===== src/rtl/alu_seq_param.sv =====
// alu_seq_param
//   Parametrised, handshaked 16-opcode ALU placed between the operand
//   register file and the writeback stage. Most opcodes complete in one cycle.
//   MUL (shift-add) and non-zero DIV (restoring) are iterative. They retire
//   one bit per clock, so the result appears exactly WIDTH edges after accept.
// Ports
//   clk, rst_n        rising-edge clock, asynchronous active-low reset
//   in_valid/in_ready accept handshake; an op is taken on in_valid && in_ready
//   A, B, ALU_FUN     operands (B also carries the shift amount) and opcode
//   ALU_OUT           registered result, held until the next result
//   out_valid         one-cycle pulse marking a new ALU_OUT and new flags
//   *_flag            category flags (one-hot) plus carry/borrow and div-by-zero
//   busy              an iterative op is in progress (inverse of in_ready)
module alu_seq_param #(
  parameter int WIDTH = 16
) (
  input  logic             clk,
  input  logic             rst_n,
  input  logic             in_valid,
  output logic             in_ready,
  input  logic [WIDTH-1:0] A,
  input  logic [WIDTH-1:0] B,
  input  logic [3:0]       ALU_FUN,
  output logic [WIDTH-1:0] ALU_OUT,
  output logic             out_valid,
  output logic             Arith_flag,
  output logic             Logic_flag,
  output logic             CMP_flag,
  output logic             Shift_flag,
  output logic             Carry_flag,
  output logic             Div0_flag,
  output logic             busy
);

  localparam int SHW = $clog2(WIDTH);
  localparam int CW  = $clog2(WIDTH + 1);

  localparam logic [3:0] OP_ADD  = 4'h0, OP_SUB  = 4'h1, OP_MUL = 4'h2, OP_DIV  = 4'h3;
  localparam logic [3:0] OP_AND  = 4'h4, OP_OR   = 4'h5, OP_NAND = 4'h6, OP_NOR = 4'h7;
  localparam logic [3:0] OP_XOR  = 4'h8, OP_XNOR = 4'h9, OP_EQ  = 4'hA, OP_GT   = 4'hB;
  localparam logic [3:0] OP_LT   = 4'hC, OP_SHR  = 4'hD, OP_SHL = 4'hE;

  typedef enum logic [1:0] {S_IDLE, S_MUL, S_DIV} state_t;

  state_t             state_q, state_d;
  logic [CW-1:0]      cnt_q, cnt_d;
  // acc: partial product (MUL) or partial remainder (DIV)
  // x:   shifting multiplicand (MUL) or dividend turning into quotient (DIV)
  // y:   shifting multiplier (MUL) or divisor (DIV)
  logic [2*WIDTH-1:0] acc_q, acc_d;
  logic [2*WIDTH-1:0] x_q, x_d;
  logic [WIDTH-1:0]   y_q, y_d;
  logic [WIDTH-1:0]   alu_out_q, alu_out_d;
  logic               out_valid_q, out_valid_d;
  logic               arith_q, arith_d, logic_q, logic_d, cmp_q, cmp_d;
  logic               shift_q, shift_d, carry_q, carry_d, div0_q, div0_d;

  logic [WIDTH:0]     add_sum;
  logic [SHW-1:0]     shamt;
  logic [2*WIDTH-1:0] mul_acc;
  logic [WIDTH:0]     div_shift, div_rem;
  logic               div_ge;

  assign add_sum = {1'b0, A} + {1'b0, B};
  assign shamt   = B[SHW-1:0];
  assign mul_acc = y_q[0] ? acc_q + x_q : acc_q;

  // Restoring step: bring the next dividend bit into the remainder and keep
  // the subtraction only if it does not go negative.
  assign div_shift = {acc_q[WIDTH-1:0], x_q[WIDTH-1]};
  assign div_ge    = div_shift >= {1'b0, y_q};
  assign div_rem   = div_ge ? div_shift - {1'b0, y_q} : div_shift;

  always_comb begin
    state_d     = state_q;
    cnt_d       = cnt_q;
    acc_d       = acc_q;
    x_d         = x_q;
    y_d         = y_q;
    alu_out_d   = alu_out_q;
    out_valid_d = 1'b0;
    arith_d     = arith_q;
    logic_d     = logic_q;
    cmp_d       = cmp_q;
    shift_d     = shift_q;
    carry_d     = carry_q;
    div0_d      = div0_q;

    unique case (state_q)
      S_IDLE: begin
        if (in_valid) begin
          if (ALU_FUN == OP_MUL) begin
            state_d = S_MUL;
            cnt_d   = CW'(WIDTH);
            acc_d   = '0;
            x_d     = {{WIDTH{1'b0}}, A};
            y_d     = B;
          end else if (ALU_FUN == OP_DIV && B != '0) begin
            state_d = S_DIV;
            cnt_d   = CW'(WIDTH);
            acc_d   = '0;
            x_d     = {{WIDTH{1'b0}}, A};
            y_d     = B;
          end else begin
            out_valid_d = 1'b1;
            alu_out_d   = '0;
            {arith_d, logic_d, cmp_d, shift_d, carry_d, div0_d} = 6'b000000;
            case (ALU_FUN)
              OP_ADD:  begin alu_out_d = add_sum[WIDTH-1:0]; carry_d = add_sum[WIDTH]; arith_d = 1'b1; end
              OP_SUB:  begin alu_out_d = A - B; carry_d = (A < B); arith_d = 1'b1; end
              // Only B==0 reaches here for DIV.
              OP_DIV:  begin alu_out_d = '1; div0_d = 1'b1; arith_d = 1'b1; end
              OP_AND:  begin alu_out_d = A & B;    logic_d = 1'b1; end
              OP_OR:   begin alu_out_d = A | B;    logic_d = 1'b1; end
              OP_NAND: begin alu_out_d = ~(A & B); logic_d = 1'b1; end
              OP_NOR:  begin alu_out_d = ~(A | B); logic_d = 1'b1; end
              OP_XOR:  begin alu_out_d = A ^ B;    logic_d = 1'b1; end
              OP_XNOR: begin alu_out_d = ~(A ^ B); logic_d = 1'b1; end
              OP_EQ:   begin alu_out_d[0] = (A == B); cmp_d = 1'b1; end
              OP_GT:   begin alu_out_d[0] = (A > B);  cmp_d = 1'b1; end
              OP_LT:   begin alu_out_d[0] = (A < B);  cmp_d = 1'b1; end
              OP_SHR:  begin alu_out_d = A >> shamt; shift_d = 1'b1; end
              OP_SHL:  begin alu_out_d = A << shamt; shift_d = 1'b1; end
              default: ; // NOP: zero result, no flags
            endcase
          end
        end
      end

      S_MUL: begin
        acc_d = mul_acc;
        x_d   = x_q << 1;
        y_d   = y_q >> 1;
        cnt_d = cnt_q - CW'(1);
        if (cnt_q == CW'(1)) begin
          state_d     = S_IDLE;
          out_valid_d = 1'b1;
          alu_out_d   = mul_acc[WIDTH-1:0];
          {arith_d, logic_d, cmp_d, shift_d, carry_d, div0_d} = 6'b100000;
          carry_d     = |mul_acc[2*WIDTH-1:WIDTH];
        end
      end

      S_DIV: begin
        acc_d = {{(WIDTH-1){1'b0}}, div_rem};
        x_d   = {{WIDTH{1'b0}}, x_q[WIDTH-2:0], div_ge};
        cnt_d = cnt_q - CW'(1);
        if (cnt_q == CW'(1)) begin
          state_d     = S_IDLE;
          out_valid_d = 1'b1;
          alu_out_d   = {x_q[WIDTH-2:0], div_ge};
          {arith_d, logic_d, cmp_d, shift_d, carry_d, div0_d} = 6'b100000;
        end
      end

      default: state_d = S_IDLE;
    endcase
  end

  always_ff @(posedge clk or negedge rst_n) begin
    if (!rst_n) begin
      state_q     <= S_IDLE;
      cnt_q       <= '0;
      acc_q       <= '0;
      x_q         <= '0;
      y_q         <= '0;
      alu_out_q   <= '0;
      out_valid_q <= 1'b0;
      arith_q     <= 1'b0;
      logic_q     <= 1'b0;
      cmp_q       <= 1'b0;
      shift_q     <= 1'b0;
      carry_q     <= 1'b0;
      div0_q      <= 1'b0;
    end else begin
      state_q     <= state_d;
      cnt_q       <= cnt_d;
      acc_q       <= acc_d;
      x_q         <= x_d;
      y_q         <= y_d;
      alu_out_q   <= alu_out_d;
      out_valid_q <= out_valid_d;
      arith_q     <= arith_d;
      logic_q     <= logic_d;
      cmp_q       <= cmp_d;
      shift_q     <= shift_d;
      carry_q     <= carry_d;
      div0_q      <= div0_d;
    end
  end

  assign in_ready   = (state_q == S_IDLE);
  assign busy       = ~in_ready;
  assign ALU_OUT    = alu_out_q;
  assign out_valid  = out_valid_q;
  assign Arith_flag = arith_q;
  assign Logic_flag = logic_q;
  assign CMP_flag   = cmp_q;
  assign Shift_flag = shift_q;
  assign Carry_flag = carry_q;
  assign Div0_flag  = div0_q;

endmodule


===== config.mk =====
export PLATFORM = ihp-sg13g2
export DESIGN_NAME = alu_seq_param
export DESIGN_NICKNAME = d
export VERILOG_FILES = /design/src/rtl/alu_seq_param.sv
export SDC_FILE = /design/constraint.sdc
export NUM_CORES = 1
export LEC_CHECK = 0
export BUFFER_PORTS_ARGS = -buffer_cell sg13g2_buf_2
export CORE_MARGIN = 20
export CORE_UTILIZATION = 55
export DETAILED_ROUTE_END_ITERATION = 10
export MAX_ROUTING_LAYER = Metal4
export PLACE_DENSITY_LB_ADDON = 0.05
export SLEW_MARGIN = 20
export SYNTH_ARGS = -nofsm -noshare
export SYNTH_HDL_FRONTEND = slang
export SYNTH_SLANG_ARGS = --single-unit

===== constraint.sdc =====
create_clock -name clk -period 7.2 [get_ports clk]
set_input_delay 1.8 -clock clk [delete_from_list [all_inputs] [get_ports clk]]
set_output_delay 1.8 -clock clk [all_outputs]
set_load 0.005 [all_outputs]

After elaboration in Yosys (flattened, before gate mapping):

Index checks and enable logic that the tools add are counted.

* bits in registers: 110
* input port bits: 39
* output and inout bits: 25
* word-level logic and storage cells: 143

* add/sub/neg operators: 5
* order comparisons: 3
* equal/unequal tests: 25
* shift-type cells: 2
* mux-type cells: 69
* bitwise operators: 7
* reduce and logical (&&, ||, !) cells: 19

Operator list (count)
* $mux 32: 7
* $pmux 32 s3: 2
* $pmux 15 s11: 1
* $mux 16: 8
* $not 16->16: 3
* $pmux 16 s3: 1
* $add 32x32->32: 1
* $pmux 16 s2: 1
* $mux 1: 30
* $eq 4x4->1 const B: 7
* $add 16x16->17: 1
* $ge 17x16->1: 1
* $mux 17: 1
* $sub 17x16->17: 1
* $and 16x16->16: 1
* $eq 16x16->1: 1
* $eq 4x3->1 const B: 4
* $gt 16x16->1: 1
* $lt 16x16->1: 1
* $or 16x16->16: 1
* $reduce_bool 16->1: 1
* $reduce_or 16->1: 1
* $shl 16x4->16: 1
* $shr 16x4->16: 1
* other kinds (30): 52

Depth between registers and ports, before layout:

Gate-level depths: netlist of the first run.

* word-level depth: 7
* depth in mapped cells: 18
* gate-level depth less buffers: 13

Worst setup path after synthesis of the first run:

No wires, ideal clock.

* path kind: input to register
* start: in A[0]
* end: reg alu_out_q[11], in the netlist ALU_OUT[11]
* library setup time: 126 ps
* arrival time: 3558 ps
* required time: 7074 ps
* slack: 3516 ps
* stages on the path: 16
* path buffers: 3
* cell sequence: buf_8 > nand2b_2 > buf_8 > o21ai_1 > a22oi_1 > a221oi_1 > buf_4 > a221oi_1 > nor4_2 > o21ai_1 > a21o_1 > xnor2_1 > a221oi_1 > o21ai_1 > a221oi_1 > o21ai_1

* longest elaborated chain between the ends: 6
* elaborated cells on any way between the ends: 9
* classes of those cells: add/sub (2); shift (2); mux (5)

RTL lines
* from (decl): RTL line 21 `input logic [WIDTH-1:0] A,`
* $sub 16x16->16 (tied with other cells): RTL line 110 `OP_SUB: begin alu_out_d = A - B; carry_d = (A < B); arith_d = 1'b1; end`
* $pmux 15 s11 *: RTL line 108 `case (ALU_FUN)`
* $mux 16 *: RTL line 98 `end else if (ALU_FUN == OP_DIV && B != '0) begin`
* $mux 16 *: RTL line 92 `if (ALU_FUN == OP_MUL) begin`
* $mux 16 *: RTL line 91 `if (in_valid) begin`
* $pmux 16 s3 *: RTL line 89 `unique case (state_q)`
* to (signal assigned): RTL line 181 `alu_out_q <= alu_out_d;`
* to (decl): RTL line 53 `logic [WIDTH-1:0] alu_out_q, alu_out_d;`

Every way passes the cells marked *; elsewhere a longest branch is shown, timed or not. The select of a mux whose other input is x is not followed.
A chain may end at the register's enable or synchronous reset.

Final worst setup path of the first run:

* start: in B[13]
* end: reg acc_q[12]

* longest elaborated chain between the ends: 4

RTL lines
* from (decl): RTL line 22 `input logic [WIDTH-1:0] B,`
* $reduce_bool 16->1: RTL line 98
* $logic_and 1x1->1: RTL line 98
* $ne 3x1->1 (no source line)
* $reduce_and 3->1 (no source line)
* to (signal assigned): RTL line 164 `acc_q <= '0;`
* to (signal assigned): RTL line 178 `acc_q <= acc_d;`
* to (decl): RTL line 50 `logic [2*WIDTH-1:0] acc_q, acc_d;`

Every way passes these cells.

==> results of run 1 <==
[registers in the layout, indices dropped and copies added (netlist names)]
name and cells:
ALU_OUT 16, Arith_flag 1, CMP_flag 1, Carry_flag 1
Div0_flag 1, Logic_flag 1, Shift_flag 1, acc_q 32
cnt_q 5, out_valid 1, state_q 2, x_q 32
y_q 16
[area by class of cell]
class / instances / area (um2)
Inverter: 91 / 503
Timing Repair Buffer: 258 / 1990
Fill cell: 2550 / 18400
Clock buffer: 17 / 749
Clock inverter: 2 / 10.9
Multi-Input combinational cell: 1569 / 15600
Sequential cell: 110 / 5390
[routing by layer]
layer / share of wire (%) / vias up / track usage (%)
Metal4: 9.2 / 0 / 0.726
Metal1: - / 7033 / -
Metal2: 48 / 6749 / 33.3
Metal5: 0 / - / -
Metal3: 43 / 754 / 19.2
[cells by family (layout without fill, tap and decap cells)]
| logic type | count (synthesis) | in the layout | share of synthesized area [%] |
|---|---|---|---|
| AND/OR/NAND/NOR | 812 | 812 | 29.1 |
| buffers and inverters | 355 | 368 | 12.9 |
| flip-flops | 110 | 110 | 22.4 |
| XOR/XNOR | 120 | 120 | 7.23 |
| AO/OA/AOI/OAI | 592 | 592 | 24.8 |
| multiplexers | 45 | 45 | 3.57 |
[stage by stage]
stage | power, uW | util (%) | area [um2] | std cells | hold WS [ns]
global route | 3730 | 56.9 | 24200 | 2047 | 0.296
floorplan | 2640 | - | 24100 | 2034 | 0.269
detailed placement | 2960 | 55.1 | 23500 | 2028 | 0.276
global placement | 2930 | 55.1 | 23500 | 2028 | 0.274
finish | 3490 | 56.9 | 24200 | 2047 | 0.280
CTS | 3480 | 56.9 | 24200 | 2047 | 0.284
[final timing paths]
check / startpoint / end / slack (ns) / cells past startpoint
hold / removal: ALU_OUT[5] / ALU_OUT[5] / 0.28 / 2
min in group asynchronous: rst_n / acc_q[24] / 1.72 / 1
setup / recovery: B[13] / acc_q[12] / 2.95 / 14
hold reg to reg: ALU_OUT[5] / ALU_OUT[5] / 0.28 / 2
setup reg to reg: acc_q[0] / acc_q[0] / 3.99 / 15
max in group asynchronous: rst_n / ALU_OUT[12] / 4.39 / 5
[worst max-delay path, delay by kind of cell]
family | cells | cell delay (ns)
and+or+nand+nor | 5 | 1.41
AOI/OAI and AO/OA | 3 | 0.27
buffers and inverters | 6 | 0.92
[power by group through the flow]
stage / clock network (uW) / registers [uW] / logic [uW]
after floorplan: 0 / 1170 / 1470
after global placement: 0 / 1290 / 1640
after detailed placement: 0 / 1290 / 1670
after CTS: 526 / 1280 / 1670
after global routing: 547 / 1310 / 1870
final: 520 / 1280 / 1690
[cells in the final DEF (no fill, tap or decap), types with 2 or more instances in the layout]
| master | Yosys | final |
|---|---|---|
| o21ai_1 | 232 | 232 |
| nor2_1 | 211 | 211 |
| nand2_1 | 205 | 205 |
| buf_1 | 171 | 195 |
| a21oi_1 | 189 | 189 |
| dfrbpq_1 | 110 | 110 |
| inv_1 | 87 | 89 |
| xnor2_1 | 77 | 77 |
| nor3_1 | 66 | 66 |
| buf_2 | 42 | 63 |
| a22oi_1 | 60 | 60 |
| a221oi_1 | 56 | 56 |
| a21o_1 | 54 | 54 |
| nand3_1 | 53 | 53 |
| nand2b_1 | 46 | 46 |
| nor2b_1 | 45 | 45 |
| xor2_1 | 43 | 43 |
| or2_1 | 42 | 42 |
| mux2_1 | 41 | 41 |
| and2_1 | 39 | 39 |
| nand4_1 | 22 | 22 |
| nor4_1 | 21 | 21 |
| buf_16 | 1 | 16 |
| and3_1 | 15 | 15 |
| nand3b_1 | 12 | 12 |
| nor4_2 | 8 | 8 |
| or3_1 | 7 | 7 |
| and4_1 | 5 | 5 |
| inv_2 | 4 | 4 |
| nor3_2 | 4 | 4 |
| or4_1 | 3 | 3 |
| nor2_2 | 3 | 3 |
| nand2b_2 | 2 | 2 |
| nand2_2 | 2 | 2 |
| mux4_1 | 2 | 2 |
| mux2_2 | 2 | 2 |
==> results_dict.tcl, run 1 <==
set metrics [dict create \
    postCtsSetupBuffers 0 \
    rsz0062_at_grt "no" \
    ys_warn_count 1 \
    crit_arrival_ns 4.42 \
    fp-row-count 54 \
    antenna_found_initial 0 \
    nWellTaps 0 \
    yosys-top-cells-area "dfrbpq_1 (22%), o21ai_1 (8.7%), a21oi_1 (7.1%), nor2_1 (6.4%), nand2_1 (6.2%)" \
    yosysSeqAreaShare_pct 22.4 \
    die_width_um 249 \
    synth_top_area_share_pct 22.4 \
    synthesis.area_um2 24100 \
    final.setup_skew_ns 0.00989 \
    synth_cells 2034 \
    overflow 0 \
    detailedPlace.worstSlack_ns 2.72 \
    slew_headroom_pct 75.4 \
    area_growth_pct 0.565 \
    synth_seq_cells 110 \
    switching_share_pct 39.8 \
    fin_tns_setup_ns 0 \
    portBuffers 63 \
    cp-start-kind "input pin" \
    violations "fanout limit" \
    hold_class "flip-flop to flip-flop" \
    yosys.area.top_type "dfrbpq_1" \
    p_switching_uw 1390 \
    maxCapViolCount 0 \
    irDropWorstVdd_mv 11.4 \
    initial_core_util_pct 56.5 \
    worstPathMaxFanout 8 \
    clk_pin_slew_worst_paths_ns 0.03 \
    pwr-share-clk_pct 14.9 \
    cts.root.buffer_cell "buf_8" \
    period_minus_slack_ns 4.25 \
    grt_pass1_vias 13577 \
    p_leak_uw 1.24 \
    drcViolationCount 0 \
    viasPerCell 7.10 \
    place.gp.congestion 0.687 \
    syn_area_per_cell_um2 11.8 \
    grt_pass1_wl_mm 93.5 \
    grt_max_degree 17 \
    yosysMostFrequentCell "o21ai_1" \
    p_comb_share_pct 48.3 \
    critPathCaptureType "flip-flop" \
    first_pass_iters 5 \
    coreArea_um2 42600 \
    numCtsBuffers 17 \
    final_layout_size_suffix_gt1_share_pct 5.23 \
    finalHoldViolCount 0 \
    internal-power_uw 2100 \
    num_vias 14536 \
    drv_fanout 1 \
    cts_tree "done" \
    status "complete, but fails checks" \
    max_stage_delay_ns 0.44 \
    crit_type "input pin to flip-flop" \
    clock_path_buffers 2 \
    die-area_um2 62200 \
    crit_chain "buf_2, nor4_1, nand3_1, nor3_1, a21oi_1, nor2_1, or2_1, buf_1, buf_1, buf_1, buf_1, buf_1, a21oi_1, o21ai_1" \
    drv_slew 0 \
    clk_latency_ns 0.31 \
    crit_path_top_delay_cell "nor4_1" \
    cp.required_ns 7.38 \
    die_h_um 249 \
    setup_ws_ns 2.95 \
    max_freq_mhz 236 \
    wirelength_mm 61.6 \
    ant_nets 0 \
    cts_max_level 4 \
    path_common_cell "buf_1" \
    wl_metal4_mm 5.68 \
    dpl.hpwl_mm 50.4 \
    nNetsFinal 2086 \
    num_antenna_cells 0 \
    io-pin-count 64 \
    grt_usage_pct 17.9 \
    syn_nets 2073 \
    cts_resized 0 \
    synth.distinct_cells 40 \
    worst_pin_slew_ns 0.617 \
    setup_violations 0 \
    fin_crit_sh_pct 59.0 \
    drt_first_iter_violations 1223 \
    wl_metal2_mm 29.7 \
    seq_power_share_pct 36.8 \
    cts_num_sinks 110 \
    holdBufCountCts 0 \
    synth_ff_type "dfrbpq_1" \
    synth_commonest_cells "o21ai_1 (232), nor2_1 (211), nand2_1 (205)" \
    wl_metal3_mm 26.2 \
    post_drt_wl_per_cell_um 30.1 \
    powerDensity_nw_per_um2 144 \
]
No activity file was read; power rests on OpenSTA's default activity.
==> run 2: changes to the inputs <==
==> constraint.sdc (replaced) <==
create_clock -name clk -period 4.2 [get_ports clk]
set_input_delay 1.05 -clock clk [delete_from_list [all_inputs] [get_ports clk]]
set_output_delay 1.05 -clock clk [all_outputs]
set_load 0.005 [all_outputs]
==> results_dict.tcl, run 2 (synthesized netlist as in run 1, its figures left out) <==
set metrics [dict create \
    status "complete, but fails checks" \
    violations "fanout limit" \
    final_common_cell "o21ai_1" \
    num_vias 14664 \
    fin_crit_sh_pct 79.4 \
    drt_first_iter_violations 1030 \
    period_minus_slack_ns 3.33 \
    area_growth_pct 0.715 \
    layout_common_cells "o21ai_1 (232), nor2_1 (211), nand2_1 (205), buf_1 (196), a21oi_1 (189)" \
    holdPathStages 2 \
    nWellTaps 0 \
    setup_ws_ns 0.867 \
    cts_num_sinks 110 \
    hold_end "ALU_OUT[2]" \
    cp.required_ns 4.38 \
    dpl_cell_area_um2 23500 \
    irDropWorstVdd_mv 8.65 \
    clock_path_buffers 2 \
    clk_pin_slew_worst_paths_ns 0.03 \
    fp-row-count 54 \
    fin_tns_setup_ns 0 \
    first_pass_iters 8 \
    worst_pin_slew_ns 0.751 \
    rr_endpoint "Carry_flag" \
    ant_nets 0 \
    io-pin-count 64 \
    maxCapViolCount 0 \
    timing.rr.start "acc_q[0]" \
    critPathCaptureType "flip-flop" \
    final_layout_size_suffix_gt1_share_pct 5.32 \
    cts_resized 0 \
    die_width_um 249 \
    die_h_um 249 \
    initial_core_util_pct 56.5 \
    grt_max_degree 17 \
    holdBufCountCts 0 \
    drcViolationCount 0 \
    antenna_found_initial 0 \
    die-area_um2 62200 \
    cts.root.buffer_cell "buf_8" \
    design_area_um2 24300 \
    crit_path_top_delay_cell "a221oi_1" \
    rsz0062_at_grt "no" \
    clk_latency_ns 0.30 \
    overflow 0 \
    post_drt_wl_per_cell_um 30.7 \
    crit_chain "buf_2, buf_1, inv_1, a221oi_1, a22oi_1, a221oi_1, a221oi_1, nor4_2, o21ai_1, a21o_1, xnor2_1, a221oi_1, o21ai_1, a221oi_1, o21ai_1" \
    grt_pass1_vias 14228 \
    powerDensity_nw_per_um2 250 \
    final_util_pct 57.0 \
    grt_usage_pct 18.4 \
    place.gp.congestion 0.700 \
    postCtsSetupBuffers 0 \
    worstPathMaxFanout 8 \
    max_stage_delay_ns 0.42 \
    portBuffers 63 \
    wl_metal3_mm 28.0 \
    crit_arrival_ns 3.51 \
    num_antenna_cells 0 \
    wl_metal4_mm 5.25 \
    wl_metal2_mm 29.7 \
    slew_headroom_pct 70.1 \
    largestRegisters "acc_q: 32 flops, x_q: 32 flops" \
    cp-start-kind "input pin" \
    hold_slack_ns 0.283 \
    rr_worst_depth 14 \
    finalHoldViolCount 0 \
    crit_type "input pin to flip-flop" \
    hold_class "flip-flop to flip-flop" \
    viasPerCell 7.15 \
    max_freq_mhz 300 \
    dpl.hpwl_mm 51.3 \
    numCtsBuffers 17 \
    coreArea_um2 42600 \
    wirelength_mm 63.0 \
    drv_slew 0 \
    p_leak_uw 1.23 \
    cts_max_level 4 \
    final.setup_skew_ns 0.00637 \
    path_common_cell "a221oi_1" \
    cts_tree "done" \
    nNetsFinal 2089 \
    drv_fanout 1 \
    regToRegSetupSlack_ns 1.03 \
    detailedPlace.worstSlack_ns 0.597 \
    hold_start "ALU_OUT[2]" \
    grt_pass1_wl_mm 96.9 \
    setup_violations 0 \
]
run 2: how the worst max path moves through the flow:
stage	start	endpoint	depth (start not counted)
final	B[2]	ALU_OUT[11]	15
after global routing	B[2]	ALU_OUT[11]	15
after CTS	B[2]	ALU_OUT[11]	15
after detailed placement	B[2]	ALU_OUT[11]	15
after global placement	B[2]	ALU_OUT[11]	15
after floorplan	A[0]	ALU_OUT[11]	16
run 2: power by group:
| part | switching (uW) | internal [uW] |
|---|---|---|
| combinational | 1820 | 1110 |
| sequential | 293 | 1930 |
| clock | 330 | 572 |
run 2: per-stage QoR:
stage / power, uW / cells
2_1_floorplan: 4530 / 2034
3_3_place_gp: 5070 / 2031
3_5_place_dp: 5110 / 2031
4_1_cts: 6010 / 2050
5_1_grt: 6440 / 2050
6_report: 6060 / 2050
run 2: layer usage:
metal	part of all wire, %	track usage, %	vias to the layer above
Metal2	47	32.6	6932
Metal3	45	20.9	693
Metal4	8.3	1.04	0
Metal1	-	-	7039
Metal5	0	-	-
run 2: cell type report:
| class | instances | area (um2) |
|---|---|---|
| Clock inverter | 2 | 10.9 |
| Inverter | 91 | 503 |
| Multi-Input combinational cell | 1569 | 15600 |
| Sequential cell | 110 | 5390 |
| Fill cell | 2571 | 18300 |
| Timing Repair Buffer | 261 | 2020 |
| Clock buffer | 17 | 749 |
run 2: critical path, delay by kind of cell:
family	cells	cell delay (ns)
AND/OR/NAND/NOR	1	0.26
buffers and inverters	3	0.36
AO/OA/AOI/OAI	10	1.74
XOR/XNOR	1	0.11
==> run 3: changes to the inputs <==
--- a/config.mk
+++ b/config.mk
@@ -5,6 +5,7 @@
 export SDC_FILE = /design/constraint.sdc
 export NUM_CORES = 1
 export LEC_CHECK = 0
+export ABC_AREA = 1
 export BUFFER_PORTS_ARGS = -buffer_cell sg13g2_buf_2
 export CORE_MARGIN = 20
 export CORE_UTILIZATION = 55
==> constraint.sdc (replaced) <==
create_clock -name clk -period 3.28 [get_ports clk]
set_input_delay 0.82 -clock clk [delete_from_list [all_inputs] [get_ports clk]]
set_output_delay 0.82 -clock clk [all_outputs]
set_load 0.005 [all_outputs]
==> results_dict.tcl, run 3 <==
set metrics [dict create \
    status "complete, but fails checks" \
    violations "fanout limit" \
    first_pass_iters 5 \
    io-pin-count 64 \
    cp.required_ns 3.45 \
    irDropWorstVdd_mv 9.51 \
    clock_path_buffers 2 \
    grt_busiest_layer "Metal2" \
    syn_area_per_cell_um2 11.2 \
    dpl.hpwl_mm 40.1 \
    ant_nets 0 \
    synth_cells 1827 \
    cts_max_level 4 \
    crit_path_top_delay_cell "nor3_1" \
    synth.distinct_cells 34 \
    cts_num_sinks 110 \
    worst_pin_slew_ns 0.523 \
    fp-row-count 50 \
    portBuffers 63 \
    overflow 0 \
    period_minus_slack_ns 3.03 \
    max_stage_delay_ns 0.16 \
    grt_pass1_vias 11690 \
    holdBufCountCts 0 \
    syn_nets 1866 \
    grt_usage_pct 16.2 \
    setup_violations 0 \
    grt_max_degree 17 \
    final_layout_size_suffix_gt1_share_pct 10.5 \
    drt_first_iter_violations 771 \
    final.setup_skew_ns 0.00544 \
    cts.root.buffer_cell "buf_8" \
    p_leak_uw 1.03 \
    ys_warn_count 1 \
    use_metal2_pct 29.1 \
    synth_commonest_cells "nand2_1 (371), inv_1 (235), o21ai_1 (206)" \
    worstPathMaxFanout 4 \
    yosys-top-cells-area "dfrbpq_1 (26%), nand2_1 (13%), o21ai_1 (9.1%), a21oi_1 (8.0%), nor2_1 (7.2%)" \
    synth_seq_cells 110 \
    die_width_um 233 \
    nNetsFinal 1956 \
    viasPerCell 6.26 \
    final_common_cell "nand2_1" \
    place.gp.congestion 0.650 \
    maxCapViolCount 0 \
    metal3_usage_pct 18.4 \
    use_metal4_pct 0.674 \
    layout_common_cells "nand2_1 (367), inv_1 (237), o21ai_1 (206), nor2_1 (200), a21oi_1 (177)" \
    critPathCaptureType "flip-flop" \
    fin_crit_sh_pct 92.3 \
    crit_type "input pin to flip-flop" \
    die-area_um2 54200 \
    yosysMostFrequentCell "nand2_1" \
    num_antenna_cells 0 \
    grt_pass1_wl_mm 75.1 \
    post_drt_wl_per_cell_um 25.1 \
    rsz0062_at_grt "yes" \
    detailedPlace.worstSlack_ns -0.0855 \
    wirelength_mm 48.0 \
    powerDensity_nw_per_um2 380 \
    coreArea_um2 36400 \
    drv_fanout 1 \
    die_h_um 233 \
    initial_core_util_pct 56.3 \
    path_common_cell "nand2_1" \
    antenna_found_initial 0 \
    fin_tns_setup_ns 0 \
    synth_ff_type "dfrbpq_1" \
    synth_top_area_share_pct 26.3 \
    clk_latency_ns 0.30 \
    num_vias 11999 \
    cts_tree "done" \
    yosys.area.top_type "dfrbpq_1" \
    max_freq_mhz 330 \
    fill_cells 2200 \
    crit_arrival_ns 3.20 \
    area_growth_pct 2.96 \
    finalHoldViolCount 0 \
    setup_ws_ns 0.252 \
    slew_headroom_pct 79.1 \
    hold_class "flip-flop to flip-flop" \
    numCtsBuffers 17 \
    yosysSeqAreaShare_pct 26.3 \
    clk_pin_slew_worst_paths_ns 0.03 \
    cp-start-kind "input pin" \
    synthesis.area_um2 20500 \
    drv_slew 0 \
    nWellTaps 0 \
    largestRegisters "acc_q: 32 flops, x_q: 32 flops" \
    drcViolationCount 0 \
]
## run 3: stage by stage
step	cell area (um2)	utilization, %	total power [uW]	cells	hold WS, ns
2_1_floorplan	20500	-	5950	1827	0.271
6_report	21100	57.9	8010	1917	0.294
5_1_grt	21100	57.9	8640	1917	0.308
3_3_place_gp	20200	55.6	6770	1896	0.279
4_1_cts	21000	57.7	7980	1915	0.298
3_5_place_dp	20200	55.6	6840	1896	0.284
## run 3: worst paths after layout
check	endpoint	cells after the start	slack, ns	start
worst max register to register	acc_q[2]	27	0.27	x_q[15]
worst min-delay path	Logic_flag	2	0.29	Logic_flag
min in group asynchronous	acc_q[24]	1	0.79	rst_n
worst min register to register	Logic_flag	2	0.29	Logic_flag
worst max-delay path	ALU_OUT[15]	33	0.25	B[1]
max in group asynchronous	x_q[11]	4	1.78	rst_n
## run 3: timing repair
action,4_1_cts,5_1_grt
setup buffers,0,2
gates resized for setup,0,17
hold endpoints to repair,0,0
setup endpoints to repair,0,12
## run 3: worst max-delay path: cells and delay by family
family	cells	cell delay [ns]
AND/OR/NAND/NOR	18	1.28
buffers and inverters	7	0.35
AO/OA/AOI/OAI	8	0.73
## run 3: cell type report
| class | instances | area (um2) | area share, % |
|---|---|---|---|
| multi-input cells | 1336 | 11900 | 56.3 |
| clock inverters | 2 | 10.9 | 0.0517 |
| clock buffers | 17 | 749 | 3.56 |
| flip-flops and latches | 110 | 5400 | 25.6 |
| inverters | 254 | 1440 | 6.83 |
| repair buffers | 198 | 1610 | 7.65 |
## run 3: per-layer routing
| metal | routed length (um) | share of wire, % | vias up |
|---|---|---|---|
| Metal3 | 21100 | 44 | 472 |
| Metal5 | 0 | 0 | - |
| Metal2 | 23200 | 48 | 5387 |
| Metal4 | 3770 | 7.9 | 0 |
| Metal1 | - | - | 6140 |
## run 3: logic make-up after synthesis
family / after synthesis / share of synthesized area [%]
XOR/XNOR: 32 / 2.27
buffers and inverters: 381 / 16.0
flip-flops: 110 / 26.3
AO/OA/AOI/OAI: 452 / 21.3
AND/OR/NAND/NOR: 844 / 33.4
multiplexers: 8 / 0.709
## run 3: report_power, final
| group | switching [uW] | total [uW] | internal [uW] |
|---|---|---|---|
| sequential | 300 | 2990 | 2690 |
| combinational | 2500 | 3900 | 1400 |
| clock | 388 | 1120 | 732 |
